### config.mk
export PLATFORM = asap7
export DESIGN_NAME = cash_note_accumulator
export DESIGN_NICKNAME = d
export VERILOG_FILES = /design/src/rtl/cash_note_accumulator.sv
export SDC_FILE = /design/constraint.sdc
export NUM_CORES = 1
export LEC_CHECK = 0
export ABC_AREA = 1
export BUFFER_PORTS_ARGS = -buffer_cell BUFx2_ASAP7_75t_R
export CAP_MARGIN = 20
export CORE_MARGIN = 2
export CORE_UTILIZATION = 59
export CORNER = WC
export DETAILED_ROUTE_END_ITERATION = 10
export PLACE_DENSITY = 0.9
export SYNTH_ARGS = -nofsm -noshare
export SYNTH_HDL_FRONTEND = slang
export SYNTH_SLANG_ARGS = --single-unit
### constraint.sdc
# times in ps, capacitances in fF
create_clock -name clk -period 795 [get_ports clk]
set_clock_uncertainty 5 [all_clocks]
set_input_delay 39.75 -clock clk [delete_from_list [all_inputs] [get_ports clk]]
set_output_delay 39.75 -clock clk [all_outputs]
set_load 10 [all_outputs]
### src/rtl/cash_note_accumulator.sv
// Banknote collection front-end for the bill-payment controller: validates notes, sums a session,
// offers the payment once the bill is covered and refunds on cancel. Optional macro: CASH_TIMEOUT_EN.
//
// state   | meaning
// IDLE    | no session; notes are returned, start opens a session
// COLLECT | accepting notes until the bill is covered, cancel or inactivity timeout
// OFFER   | bill covered, cash_present high, waiting for done_ack or cancel
// REFUND  | one cycle: refund pulse carries the whole collected total
module cash_note_accumulator #(
  parameter int AMT_W       = 16,
  parameter int MAX_NOTES   = 15,
  parameter int TIMEOUT_CYC = 1000
) (
  input  logic             clk,
  input  logic             reset,
  input  logic             start,
  input  logic [AMT_W-1:0] expected_amount,
  input  logic             note_valid,
  input  logic [2:0]       note_code,
  input  logic             cancel,
  input  logic             done_ack,
  output logic             cash_present,
  output logic [AMT_W-1:0] paid_amount,
  output logic [3:0]       note_count,
  output logic             note_reject,
  output logic             refund,
  output logic [AMT_W-1:0] refund_amount,
  output logic             busy
);

  localparam int SUM_W = AMT_W + 1;
  localparam logic [3:0] MAX_NOTES_C = 4'(MAX_NOTES);

  // 500 must be representable and note_count is four bits wide
  if (AMT_W < 9 || MAX_NOTES < 1 || MAX_NOTES > 15 || TIMEOUT_CYC < 1) begin : g_bad_params
    $error("cash_note_accumulator: unsupported parameter set");
  end

  typedef enum logic [1:0] {
    S_IDLE    = 2'd0,
    S_COLLECT = 2'd1,
    S_OFFER   = 2'd2,
    S_REFUND  = 2'd3
  } state_t;

  state_t           state;
  logic [AMT_W-1:0] total;
  logic [AMT_W-1:0] expected_q;
  logic [3:0]       count;

  logic [SUM_W-1:0] note_value;
  logic             code_ok;
  logic [SUM_W-1:0] sum;
  logic             fits;
  logic             count_ok;
  logic             accept;
  logic [AMT_W-1:0] next_total;
  logic             timed_out;
  logic             abort;

  always_comb begin
    note_value = '0;
    code_ok    = 1'b1;
    case (note_code)
      3'd0:    note_value = SUM_W'(10);
      3'd1:    note_value = SUM_W'(20);
      3'd2:    note_value = SUM_W'(50);
      3'd3:    note_value = SUM_W'(100);
      3'd4:    note_value = SUM_W'(200);
      3'd5:    note_value = SUM_W'(500);
      default: code_ok    = 1'b0;
    endcase
  end

  // the extra sum bit is the overflow flag for the AMT_W-wide total
  assign sum        = {1'b0, total} + note_value;
  assign fits       = ~sum[AMT_W];
  assign count_ok   = (count < MAX_NOTES_C);
  assign accept     = (state == S_COLLECT) && !cancel && note_valid && code_ok && count_ok && fits;
  assign next_total = accept ? sum[AMT_W-1:0] : total;
  assign abort      = cancel || (!accept && timed_out && (total < expected_q));

`ifdef CASH_TIMEOUT_EN
  localparam int TMR_W = (TIMEOUT_CYC > 1) ? $clog2(TIMEOUT_CYC) : 1;
  localparam logic [TMR_W-1:0] TMR_LOAD = TMR_W'(TIMEOUT_CYC - 1);

  logic [TMR_W-1:0] timer;

  // down-counter reloaded on start and every accepted note; terminal count is zero
  assign timed_out = (timer == '0);

  always_ff @(posedge clk or negedge reset) begin
    if (!reset) begin
      timer <= '0;
    end else if (state == S_IDLE && start) begin
      timer <= TMR_LOAD;
    end else if (state == S_COLLECT) begin
      if (accept)          timer <= TMR_LOAD;
      else if (!timed_out) timer <= timer - TMR_W'(1);
    end
  end
`else
  assign timed_out = 1'b0;
`endif

  always_ff @(posedge clk or negedge reset) begin
    if (!reset) begin
      state         <= S_IDLE;
      total         <= '0;
      expected_q    <= '0;
      count         <= '0;
      cash_present  <= 1'b0;
      note_reject   <= 1'b0;
      refund        <= 1'b0;
      refund_amount <= '0;
      busy          <= 1'b0;
    end else begin
      note_reject   <= note_valid;
      refund        <= 1'b0;
      refund_amount <= '0;
      case (state)
        S_IDLE: begin
          if (start) begin
            expected_q <= expected_amount;
            total      <= '0;
            count      <= '0;
            busy       <= 1'b1;
            state      <= S_COLLECT;
          end
        end
        S_COLLECT: begin
          note_reject <= note_valid && !accept;
          if (accept) begin
            total <= next_total;
            count <= count + 4'd1;
          end
          if (abort) begin
            if (total != '0) begin
              refund        <= 1'b1;
              refund_amount <= total;
              state         <= S_REFUND;
            end else begin
              count <= '0;
              busy  <= 1'b0;
              state <= S_IDLE;
            end
          end else if (next_total >= expected_q) begin
            cash_present <= 1'b1;
            state        <= S_OFFER;
          end
        end
        S_OFFER: begin
          if (done_ack) begin
            total        <= '0;
            count        <= '0;
            cash_present <= 1'b0;
            busy         <= 1'b0;
            state        <= S_IDLE;
          end else if (cancel) begin
            cash_present  <= 1'b0;
            refund        <= 1'b1;
            refund_amount <= total;
            state         <= S_REFUND;
          end
        end
        S_REFUND: begin
          total <= '0;
          count <= '0;
          busy  <= 1'b0;
          state <= S_IDLE;
        end
        default: begin
          total        <= '0;
          count        <= '0;
          cash_present <= 1'b0;
          busy         <= 1'b0;
          state        <= S_IDLE;
        end
      endcase
    end
  end

  assign paid_amount = total;
  assign note_count  = count;

endmodule

==> results of run 1 <==
logic make-up (layout without fill, tap and decap cells):
kind of cell | after synthesis | count (layout)
xor+xnor | 15 | 15
other cells | 2 | 58
simple gates | 165 | 165
flops | 56 | 56
buf+inv | 121 | 224
compound gates | 129 | 129
fa+ha+maj | 3 | 3
through the flow:
step,instance area (µm²),cells,util [%],power [µW],worst slack (ps)
floorplan,65.4,547,-,225,1.52
detailed placement,70.2,665,68.4,242,6.65
CTS,73.9,714,72.1,276,3.83
global route,74.7,724,72.9,288,-4.62
finish,74.7,724,72.9,278,19.7
global placement,70.2,665,68.4,239,23.2
final cells by class:
class	instances	area (µm²)	area share, %
multi-input cells	312	34.5	46.1
clock buffers	7	0.642	0.858
flip-flops and latches	56	21.2	28.4
inverters	88	4.10	5.48
clock inverters	1	0.0729	0.0975
repair buffers	128	9.52	12.7
tie cells	58	2.54	3.39
well taps	74	2.16	2.89
per-layer routing:
metal,track usage [%],wire [µm],part of all wire [%],up-vias
M7,0,0,0,-
M6,0,0,0,0
M5,1.67,30,2.4,0
M4,1.36,123,9.8,39
M3,14.9,628,50,324
M2,17.1,466,37,2474
M1,-,-,-,1805
registers in the layout (all words and copies together), names as in the netlist:
| register | flops |
|---|---|
| state | 2 |
| expected_q | 16 |
| refund | 1 |
| busy | 1 |
| paid_amount | 15 |
| note_count | 4 |
| note_reject | 1 |
| refund_amount | 15 |
| cash_present | 1 |
power groups by stage:
stage	Clock, µW	Sequential (µW)	Combinational [µW]
floorplan	0	83.0	142
global placement	0	84.6	154
detailed placement	0	84.9	157
CTS	30.9	83.4	162
global route	32.9	84.7	171
finish	30.4	83.4	164
how the worst max path moves through the flow:
stage                                           from                    to  slack, ps
final                     paid_amount[1]$_DFFE_PN0P_  state[1]$_DFFE_PN0P_         20
after global routing      paid_amount[1]$_DFFE_PN0P_  state[1]$_DFFE_PN0P_         -5
after CTS                 paid_amount[1]$_DFFE_PN0P_  state[1]$_DFFE_PN0P_          4
after detailed placement                note_code[0]  state[1]$_DFFE_PN0P_          7
after global placement                  note_code[0]  state[1]$_DFFE_PN0P_         23
after floorplan           paid_amount[1]$_DFFE_PN0P_  state[1]$_DFFE_PN0P_          2
cell usage in the layout (no fill, tap or decap), types with 6 or more instances in the layout:
cell type,instances
AO21x1_ASAP7_75t_R,26
AND3x1_ASAP7_75t_R,11
BUFx2_ASAP7_75t_R,129
XOR2x2_ASAP7_75t_R,13
NOR2x2_ASAP7_75t_R,6
AND2x2_ASAP7_75t_R,21
NOR2x1_ASAP7_75t_R,56
INVx2_ASAP7_75t_R,8
OA21x2_ASAP7_75t_R,7
NAND2x2_ASAP7_75t_R,7
AO32x1_ASAP7_75t_R,12
NAND3x1_ASAP7_75t_R,20
OAI21x1_ASAP7_75t_R,36
DFFASRHQNx1_ASAP7_75t_R,56
INVx1_ASAP7_75t_R,77
AOI21x1_ASAP7_75t_R,43
TIEHIx1_ASAP7_75t_R,56
NAND2x1_ASAP7_75t_R,32
what timing repair did:
action	in CTS	in global routing
resized for setup	0	4
hold buffers	41	1
setup endpoints to repair	0	3
setup buffers	0	9
hold endpoints to repair	54	1
worst max-delay path, cell delays in order (launching register included):
cell and delay (ps):
DFFASRHQNx1_ASAP7_75t_R 114, INVx3_ASAP7_75t_R 22, NAND2x2_ASAP7_75t_R 17, FAx1_ASAP7_75t_R 62, FAx1_ASAP7_75t_R 56, AOI21x1_ASAP7_75t_R 33
OAI21x1_ASAP7_75t_R 24, OAI21x1_ASAP7_75t_R 31, AOI21x1_ASAP7_75t_R 38, NAND2x2_ASAP7_75t_R 51, NOR2x1_ASAP7_75t_R 39, XOR2x2_ASAP7_75t_R 65
XOR2x1_ASAP7_75t_R 45, OAI21x1_ASAP7_75t_R 32, OAI21x1_ASAP7_75t_R 25, AOI21x1_ASAP7_75t_R 22, NAND2x2_ASAP7_75t_R 31, OAI21x1_ASAP7_75t_R 20
AOI21x1_ASAP7_75t_R 20
==> reports/summary.json, run 1 <==
{
  "placement": {
    "detailed_place_hpwl_um": 984,
    "port-buffer-count": 62,
    "routabilityCongestion": 0.612
  },
  "cts": {
    "cts_buffer_depth": 2,
    "h_tree_lvl_count": 2,
    "cts-root-buf": "BUFx2_ASAP7_75t_R",
    "path_clk_slew_ps": 74,
    "cts_bufs_inserted": 5,
    "clock_latency_ps": 90,
    "clock-sinks": 56,
    "tritoncts_clock_tree": "built"
  },
  "pwr": {
    "seq_power_share_pct": 30.0,
    "p_switching_uw": 136,
    "ir_worst_vdd_v": 0.00167,
    "clockPowerShare_pct": 10.9,
    "p_leak_uw": 0.796,
    "power.combinational.fraction_pct": 59.0,
    "power_density_nw_per_um2": 3720,
    "switching_share_pct": 49.1,
    "internal-power_uw": 141
  },
  "synthesis": {
    "postSynthAreaPerCell_um2": 0.128,
    "synth_top_area_cell": "DFFASRHQNx1_ASAP7_75t_R",
    "synth_async_sr_flop_share_pct": 100,
    "count_of_yosys_warnings_during_synthesis": 1,
    "ys_types": 39,
    "yosys.area_share.simple_pct": 27.1,
    "yosysMostFrequentCell": "INVx1_ASAP7_75t_R",
    "combinational_family_with_the_most_area_after_synthesis": "simple AND/OR/NAND/NOR gates",
    "synth-main-ff-cell": "DFFASRHQNx1_ASAP7_75t_R",
    "ys_top_cells_by_area": "DFFASRHQNx1_ASAP7_75t_R, AOI21x1_ASAP7_75t_R, NOR2x1_ASAP7_75t_R",
    "synthesized_instance_count": 491,
    "synth_area_um2": 62.9,
    "yosys-top-cells-count": "INVx1_ASAP7_75t_R, NOR2x1_ASAP7_75t_R, DFFASRHQNx1_ASAP7_75t_R, AOI21x1_ASAP7_75t_R, OAI21x1_ASAP7_75t_R",
    "ys_seq_area_share_pct": 33.7,
    "synth_compound_gate_area_share_pct": 22.8,
    "ys_seq_elements": 56,
    "post-synth-top-area-fraction_pct": 33.7,
    "yosys.area_share.xor_xnor_pct": 3.87,
    "synthAdderAreaFrac_pct": 0.857
  },
  "grt": {
    "grt_start_max_net_pins": 35,
    "track_usage_pct": 7.25,
    "grt_first_pass_wirelength_um": 2020,
    "grt_pass1_vias": 4213,
    "gr-total-overflow": 0
  },
  "setup_path": {
    "r2r_start": "paid_amount[1]$_DFFE_PN0P_",
    "criticalPathCategory": "reg2reg",
    "rr_endpoint": "state[1]$_DFFE_PN0P_",
    "rrSetupSlack_ps": 20,
    "worstRegToRegCells": 18,
    "critical_path_required_ps": 859,
    "worstSetupEndpointType": "flip-flop",
    "timing.critical_path.arrival_ps": 839,
    "cp_max_fo": 6,
    "crit_path_start_kind": "flip-flop"
  },
  "sta": {
    "setup_violations": 0,
    "slew-limit-headroom_pct": 30.5,
    "fmax_ghz": 1.29,
    "total_neg_setup_slack_ps": 0,
    "timing_worst_slew_pin_value_ps": 222,
    "finalHoldViolations": 0,
    "finalHoldWorstSlack_ps": 7.28,
    "min_period_ps": 775,
    "maxSlewViolCount": 0,
    "min_period_over_period_pct": 97.5
  },
  "route": {
    "drcViolationCount": 0,
    "postRouteAntennaNets": 0,
    "num_vias": 4642,
    "routedWlPerCell_um": 1.73,
    "drt-pass1-iter-count": 4,
    "ratio_of_routed_vias_to_standard_cells": 6.41,
    "drt-total-wl_um": 1250,
    "initialDrtViolationCount": 114
  },
  "worst_hold_path": {
    "hp_class": "in2async"
  },
  "final_layout": {
    "filler_cell_count": 537,
    "area_delta_synth_final_pct": 18.8,
    "layout.nets": 676,
    "post_route_cells_drive_above_1_share_pct": 31.8,
    "antenna_cells": 0
  },
  "floorplanning": {
    "fp-row-count": 37,
    "die_w_um": 14.3,
    "placeableCoreArea_um2": 102,
    "die_area_um2": 205,
    "io-pin-count": 65,
    "start_util_pct": 61.4,
    "die_height_um": 14.3
  },
  "job": {
    "max_cap_viol_count": 0
  },
  "run_status": {
    "status": "completed"
  }
}
No activity file was read; power rests on OpenSTA's default activity.
==> inputs of run 2 (changes only) <==
--- a/config.mk
+++ b/config.mk
@@ -9,10 +9,10 @@
 export BUFFER_PORTS_ARGS = -buffer_cell BUFx2_ASAP7_75t_R
 export CAP_MARGIN = 20
 export CORE_MARGIN = 2
-export CORE_UTILIZATION = 59
+export CORE_UTILIZATION = 53
 export CORNER = WC
 export DETAILED_ROUTE_END_ITERATION = 10
-export PLACE_DENSITY = 0.9
+export PLACE_DENSITY = 0.86
 export SYNTH_ARGS = -nofsm -noshare
 export SYNTH_HDL_FRONTEND = slang
 export SYNTH_SLANG_ARGS = --single-unit
==> constraint.sdc (replaced) <==
# times in ps, capacitances in fF
create_clock -name clk -period 680 [get_ports clk]
set_clock_uncertainty 5 [all_clocks]
set_input_delay 34 -clock clk [delete_from_list [all_inputs] [get_ports clk]]
set_output_delay 34 -clock clk [all_outputs]
set_load 10 [all_outputs]
==> run 2 against run 1 <==
  * The flow now finishes with violations (negative setup slack)
  * Clock-buffer cell count is the same
  * Non-clock buffer count up 55
  * Critical endpoint unchanged
  * Flip-flop and latch count stayed put
  * Sequential share of layout area shrank 1.6 points
  * First-iteration DRC count rose by 88%
  * Design area is 6.1% higher
  * Worst setup slack got worse by 90 ps
  * Clock power rose by 33%
  * Utilization decreased by 3.2 points
  * Via count grew 5.0%
  * Largest cell class unchanged
==> reports/summary.json, run 2 (synthesized netlist as in run 1, its figures left out) <==
{
  "run_status": {
    "status": "finished, violations left",
    "violations": "negative setup slack"
  },
  "cts": {
    "cts-root-buf": "BUFx4_ASAP7_75t_R",
    "cts_buffer_depth": 2,
    "cts_bufs_inserted": 5,
    "path_clk_slew_ps": 47,
    "clock_latency_ps": 87,
    "clock-sinks": 56,
    "h_tree_lvl_count": 2,
    "tritoncts_clock_tree": "built"
  },
  "setup_path": {
    "critical_path_s_largest_stage_delay_ps": 110,
    "cp_max_fo": 4,
    "rr_endpoint": "state[1]$_DFFE_PN0P_",
    "cp_cell_sequence": "INVx4 -> NAND2x2 -> FAx1 -> BUFx2 -> BUFx2 -> MAJx2 -> AOI21x1 -> INVx1 -> AOI21x1 -> OAI21x1 -> NAND3x1 -> BUFx2 -> XOR2x2 -> NOR2x1 -> NOR2x1 -> NAND2x1 -> NOR2x1 -> NAND3x1 -> NAND2x2 -> OAI21x1 -> AOI21x1",
    "source_of_the_critical_timing_path": "paid_amount[1]$_DFFE_PN0P_",
    "worstSetupEndpointType": "flip-flop",
    "critical_path_buf_inv_count": 5,
    "rrSetupSlack_ps": -70,
    "worstRegToRegCells": 21,
    "crit_cells": 21,
    "endpoint": "state[1]$_DFFE_PN0P_",
    "r2r_start": "paid_amount[1]$_DFFE_PN0P_",
    "crit_path_start_kind": "flip-flop",
    "criticalPathCategory": "reg2reg",
    "critical-path-top-delay-family": "simple AND/OR/NAND/NOR gates",
    "critical_path_required_ps": 737,
    "critical-path-slowest-cell": "DFFASRHQNx1_ASAP7_75t_R",
    "timing.critical_path.arrival_ps": 807
  },
  "grt": {
    "track_usage_pct": 7.36,
    "grt_start_max_net_pins": 38,
    "gr-total-overflow": 0,
    "grt_pass1_vias": 4657,
    "grt_first_pass_wirelength_um": 2220
  },
  "floorplanning": {
    "fp-row-count": 39,
    "die_height_um": 14.9,
    "die_w_um": 14.9,
    "io-pin-count": 65,
    "die_area_um2": 222,
    "start_util_pct": 55.3,
    "placeableCoreArea_um2": 114
  },
  "final_layout": {
    "largest_register_ffs": 16,
    "post_route_cells_drive_above_1_share_pct": 37.2,
    "filler_cell_count": 598,
    "seqCellArea_um2": 21.2,
    "largest_register_by_flop_count": "expected_q",
    "instances_no_fill": 783,
    "layout.cells.most_common_list": "BUFx2_ASAP7_75t_R, INVx1_ASAP7_75t_R, NOR2x1_ASAP7_75t_R",
    "layout.nets": 731,
    "most_common_cell_after_layout_fill_and_taps_aside": "BUFx2_ASAP7_75t_R",
    "total_area_of_multi_input_combinational_cells_um2": 34.4,
    "area_delta_synth_final_pct": 26.1,
    "antenna_cells": 0
  },
  "placement": {
    "placedCellCount": 731,
    "port-buffer-count": 62,
    "detailed_place_hpwl_um": 1100,
    "routabilityCongestion": 0.617
  },
  "route": {
    "drcViolationCount": 0,
    "dr_wl_m4_um": 135,
    "m3WireLength_um": 720,
    "drt-total-wl_um": 1360,
    "num_vias": 4874,
    "drt-pass1-iter-count": 4,
    "initialDrtViolationCount": 214,
    "routedWlPerCell_um": 1.73,
    "postRouteAntennaNets": 0,
    "m2_routed_wirelength_after_detailed_routing_um": 466,
    "ratio_of_routed_vias_to_standard_cells": 6.22
  },
  "sta": {
    "finalHoldViolations": 0,
    "maxSlewViolCount": 0,
    "min_period_ps": 750,
    "min_period_over_period_pct": 110,
    "finalHoldWorstSlack_ps": 5.89,
    "timing_worst_slew_pin_value_ps": 242,
    "fmax_ghz": 1.33,
    "unrepaired_setup_endpoints_after_global_routing": "yes",
    "slew-limit-headroom_pct": 24.4,
    "setup_violations": 3,
    "final_critical_path_setup_slack_ps": -70.1
  },
  "worst_hold_path": {
    "hp_class": "in2async"
  },
  "pwr": {
    "power_density_nw_per_um2": 4300,
    "finalPower_uw": 342,
    "ir_worst_vdd_v": 0.00176,
    "p_leak_uw": 0.902
  },
  "job": {
    "max_cap_viol_count": 0
  }
}
run 2: cell count changes in the layout (fill, tap and decap cells not counted), sizes merged:
cell | previous run | this run
BUF | 135 | 190
run 2: what timing repair did:
item / CTS / global route
hold buffers: 38 / 0
setup buffers: 4 / 2
hold endpoints to repair: 57 / 0
resized for setup: 4 / 0
pin swaps: 7 / 5
setup endpoints to repair: 3 / 13
run 2: area by class of cell:
class | instances | share of cell area (%)
inverter | 88 | 5.20
timing repair buffer | 183 | 17.5
clock inverter | 1 | 0.0919
tie | 58 | 3.20
tap | 78 | 2.87
clock buffer | 7 | 0.992
sequential | 56 | 26.8
multi-input combinational | 312 | 43.4
run 2: worst min-delay path, cell delays in order:
cell	delay, ps
BUFx2_ASAP7_75t_R	19
BUFx3_ASAP7_75t_R	27
BUFx2_ASAP7_75t_R	73
run 2: worst min path at each step:
stage                                   from                           to  cells after the start  slack (ps)
final                                  reset  refund_amount[10]$_DFF_PN0_                      3           6
after global routing                  cancel         state[0]$_DFFE_PN0P_                      4           6
after detailed placement  expected_amount[5]    expected_q[5]$_DFFE_PN0P_                      2          66
after CTS                             cancel         state[0]$_DFFE_PN0P_                      4           7
after global placement                 reset    note_count[2]$_DFFE_PN0P_                      1          65
after floorplan                        reset             busy$_DFFE_PN0P_                      0         0.8
run 2: through the flow:
stage	setup WS [ps]	utilization (%)	TNS (ps)	area, µm²
3_5_place_dp	-67.9	66.1	-200	75.2
2_1_floorplan	-103	-	-283	65.5
3_3_place_gp	-55.6	66.1	-163	75.2
6_report	-70.1	69.8	-207	79.3
5_1_grt	-94.7	69.8	-282	79.3
4_1_cts	-57.9	69.6	-168	79.2
run 2: power breakdown:
part | switching [µW] | total (µW) | internal, µW | leakage, µW
Combinational | 123 | 204 | 80.4 | 0.776
Clock | 23.4 | 40.3 | 16.9 | 0.0145
Sequential | 17.3 | 97.1 | 79.7 | 0.112
run 2: layer usage:
metal  share of wire, %  global-route usage (%)  vias to the layer above
M1                    -                       -                     1915
M2                   34                    16.3                     2616
M4                  9.9                    1.52                       43
M6                    0                       0                        0
M5                  2.7                    1.79                        0
M7                    0                       0                        -
M3                   53                    15.9                      300
==> inputs of run 3 (changes only) <==
--- a/config.mk
+++ b/config.mk
@@ -8,11 +8,12 @@
 export ABC_AREA = 1
 export BUFFER_PORTS_ARGS = -buffer_cell BUFx2_ASAP7_75t_R
 export CAP_MARGIN = 20
-export CORE_MARGIN = 2
+export CORE_MARGIN = 1
 export CORE_UTILIZATION = 53
 export CORNER = WC
 export DETAILED_ROUTE_END_ITERATION = 10
 export PLACE_DENSITY = 0.86
+export SKIP_CTS_REPAIR_TIMING = 1
 export SYNTH_ARGS = -nofsm -noshare
 export SYNTH_HDL_FRONTEND = slang
 export SYNTH_SLANG_ARGS = --single-unit
==> run 3 against run 2 <==
  * The run still ends with negative setup slack unresolved
  * Clock-buffer cell count is 1 higher
  * Global-route usage is 1.7 points higher
  * Via count is 3.1% lower
  * Critical path depth is 3 lower
  * Flip-flop and latch count stayed put
  * Maximum frequency hardly changed
  * Clock power is 17% higher
  * Utilization is 2.0 points lower
  * Total power is 2.0% higher
  * Non-clock buffer count is 3 lower
  * Register-to-register slack hardly changed
  * Critical endpoint unchanged
  * Highest routed layer unchanged
==> reports/summary.json, run 3 (synthesized netlist as in run 1, its figures left out) <==
{
  "final_layout": {
    "antenna_cells": 0,
    "largest_register_by_flop_count": "expected_q",
    "largest_register_ffs": 16,
    "post_route_cells_drive_above_1_share_pct": 37.0,
    "layout.nets": 728,
    "final_cell_area_um2": 79.5,
    "layout.cells.most_common_list": "BUFx2_ASAP7_75t_R, INVx1_ASAP7_75t_R, NOR2x1_ASAP7_75t_R",
    "most_common_cell_after_layout_fill_and_taps_aside": "BUFx2_ASAP7_75t_R",
    "area_delta_synth_final_pct": 26.3
  },
  "floorplanning": {
    "start_util_pct": 53.7,
    "die_height_um": 12.9,
    "fp-row-count": 40,
    "die_area_um2": 166,
    "io-pin-count": 65,
    "die_w_um": 12.9,
    "placeableCoreArea_um2": 117
  },
  "grt": {
    "gr-total-overflow": 0,
    "grt_start_max_net_pins": 35,
    "grt_first_pass_wirelength_um": 1990,
    "track_usage_pct": 9.06,
    "grt_pass1_vias": 4415
  },
  "setup_path": {
    "rrSetupSlack_ps": -71,
    "cp_cell_sequence": "INVx4 -> NAND2x2 -> FAx1 -> FAx1 -> AOI21x1 -> OAI21x1 -> OAI21x1 -> AOI21x1 -> NAND2x2 -> NOR2x1 -> XOR2x2 -> XOR2x1 -> OAI21x1 -> OAI21x1 -> AOI21x1 -> NAND2x2 -> OAI21x1 -> AOI21x1",
    "rr_endpoint": "state[1]$_DFFE_PN0P_",
    "crit_path_start_kind": "flip-flop",
    "r2r_start": "paid_amount[1]$_DFFE_PN0P_",
    "critPathMostFrequentCell": "OAI21x1_ASAP7_75t_R",
    "critical_path_required_ps": 739,
    "critical_path_s_largest_stage_delay_ps": 111,
    "worstSetupEndpointType": "flip-flop",
    "critical-path-top-delay-family": "compound AO/OA/AOI/OAI gates",
    "criticalPathCategory": "reg2reg",
    "critical_path_buf_inv_count": 1,
    "worstRegToRegCells": 18,
    "cp_max_fo": 4,
    "critical-path-slowest-cell": "DFFASRHQNx1_ASAP7_75t_R",
    "timing.critical_path.arrival_ps": 809
  },
  "sta": {
    "timing_worst_slew_pin_value_ps": 219,
    "unrepaired_setup_endpoints_after_global_routing": "yes",
    "finalHoldViolations": 0,
    "min_period_ps": 751,
    "min_period_over_period_pct": 110,
    "setup_violations": 3,
    "total_neg_setup_slack_ps": -197,
    "final_critical_path_setup_slack_ps": -70.7,
    "maxSlewViolCount": 0,
    "slew-limit-headroom_pct": 31.4,
    "finalHoldWorstSlack_ps": 11.6,
    "fmax_ghz": 1.33
  },
  "cts": {
    "tritoncts_clock_tree": "built",
    "cts_bufs_inserted": 5,
    "cts_buffer_depth": 2,
    "h_tree_lvl_count": 2,
    "clock_latency_ps": 87,
    "clock-sinks": 56,
    "path_clk_slew_ps": 44,
    "cts-root-buf": "BUFx4_ASAP7_75t_R"
  },
  "placement": {
    "routabilityCongestion": 0.607,
    "dpl-instance-area_um2": 74.8,
    "port-buffer-count": 62,
    "detailed_place_hpwl_um": 971
  },
  "route": {
    "drt-pass1-iter-count": 4,
    "dr_wl_m4_um": 126,
    "drt-total-wl_um": 1220,
    "m2_routed_wirelength_after_detailed_routing_um": 433,
    "initialDrtViolationCount": 100,
    "drcViolationCount": 0,
    "ratio_of_routed_vias_to_standard_cells": 6.04,
    "num_vias": 4725,
    "postRouteAntennaNets": 0,
    "routedWlPerCell_um": 1.57,
    "m3WireLength_um": 629
  },
  "worst_hold_path": {
    "hp_class": "in2reg",
    "holdPathEnd": "cash_present$_DFFE_PN0P_",
    "hold_depth": 5,
    "hold_start": "cancel"
  },
  "pwr": {
    "power_density_nw_per_um2": 4380,
    "ir_worst_vdd_v": 0.00193,
    "p_leak_uw": 0.908
  },
  "job": {
    "max_cap_viol_count": 0
  },
  "run_status": {
    "status": "finished, violations left",
    "violations": "negative setup slack"
  }
}
## run 3: cell type report
| cell class | instances | area [µm²] |
|---|---|---|
| fillers | 571 | 37.7 |
| flip-flops and latches | 56 | 21.2 |
| multi-input cells | 312 | 34.5 |
| repair buffers | 180 | 13.7 |
| clock buffers | 8 | 1.09 |
| tie cells | 58 | 2.54 |
| well taps | 80 | 2.33 |
| inverters | 88 | 4.14 |
## run 3: metal layers
metal | global-route usage [%] | part of all wire [%]
M3 | 19.0 | 51
M2 | 20.9 | 35
M4 | 2.00 | 10
M5 | 2.21 | 2.9
M6 | 0 | 0
M7 | 0 | 0
## run 3: worst max path at each step
| stage | from | endpoint | slack, ps | cells after the start |
|---|---|---|---|---|
| after CTS | paid_amount[1]$_DFFE_PN0P_ | state[1]$_DFFE_PN0P_ | -86 | 20 |
| after global placement | paid_amount[1]$_DFFE_PN0P_ | state[1]$_DFFE_PN0P_ | -71 | 20 |
| after floorplan | paid_amount[1]$_DFFE_PN0P_ | state[1]$_DFFE_PN0P_ | -103 | 19 |
| after detailed placement | paid_amount[1]$_DFFE_PN0P_ | state[1]$_DFFE_PN0P_ | -84 | 20 |
| after global routing | paid_amount[1]$_DFFE_PN0P_ | state[1]$_DFFE_PN0P_ | -98 | 18 |
| final | paid_amount[1]$_DFFE_PN0P_ | state[1]$_DFFE_PN0P_ | -71 | 18 |
## run 3: report_power, final
group	internal (µW)	switching, µW
clock	24.0	23.3
combinational	81.6	122
sequential	79.7	16.8
## run 3: worst min-delay path, stage by stage
cell	delay, ps
BUFx2_ASAP7_75t_R	19
BUFx2_ASAP7_75t_R	29
INVx1_ASAP7_75t_R	19
AOI21x1_ASAP7_75t_R	19
AOI21x1_ASAP7_75t_R	13
## run 3: stage by stage
step	cells	setup WS, ps	util (%)	power (µW)
2_1_floorplan	547	-103	-	264
3_3_place_gp	728	-71.0	63.8	291
3_5_place_dp	728	-83.9	63.8	295
4_1_cts	736	-85.9	64.7	342
5_1_grt	782	-98.3	67.8	362
6_report	782	-70.7	67.8	348
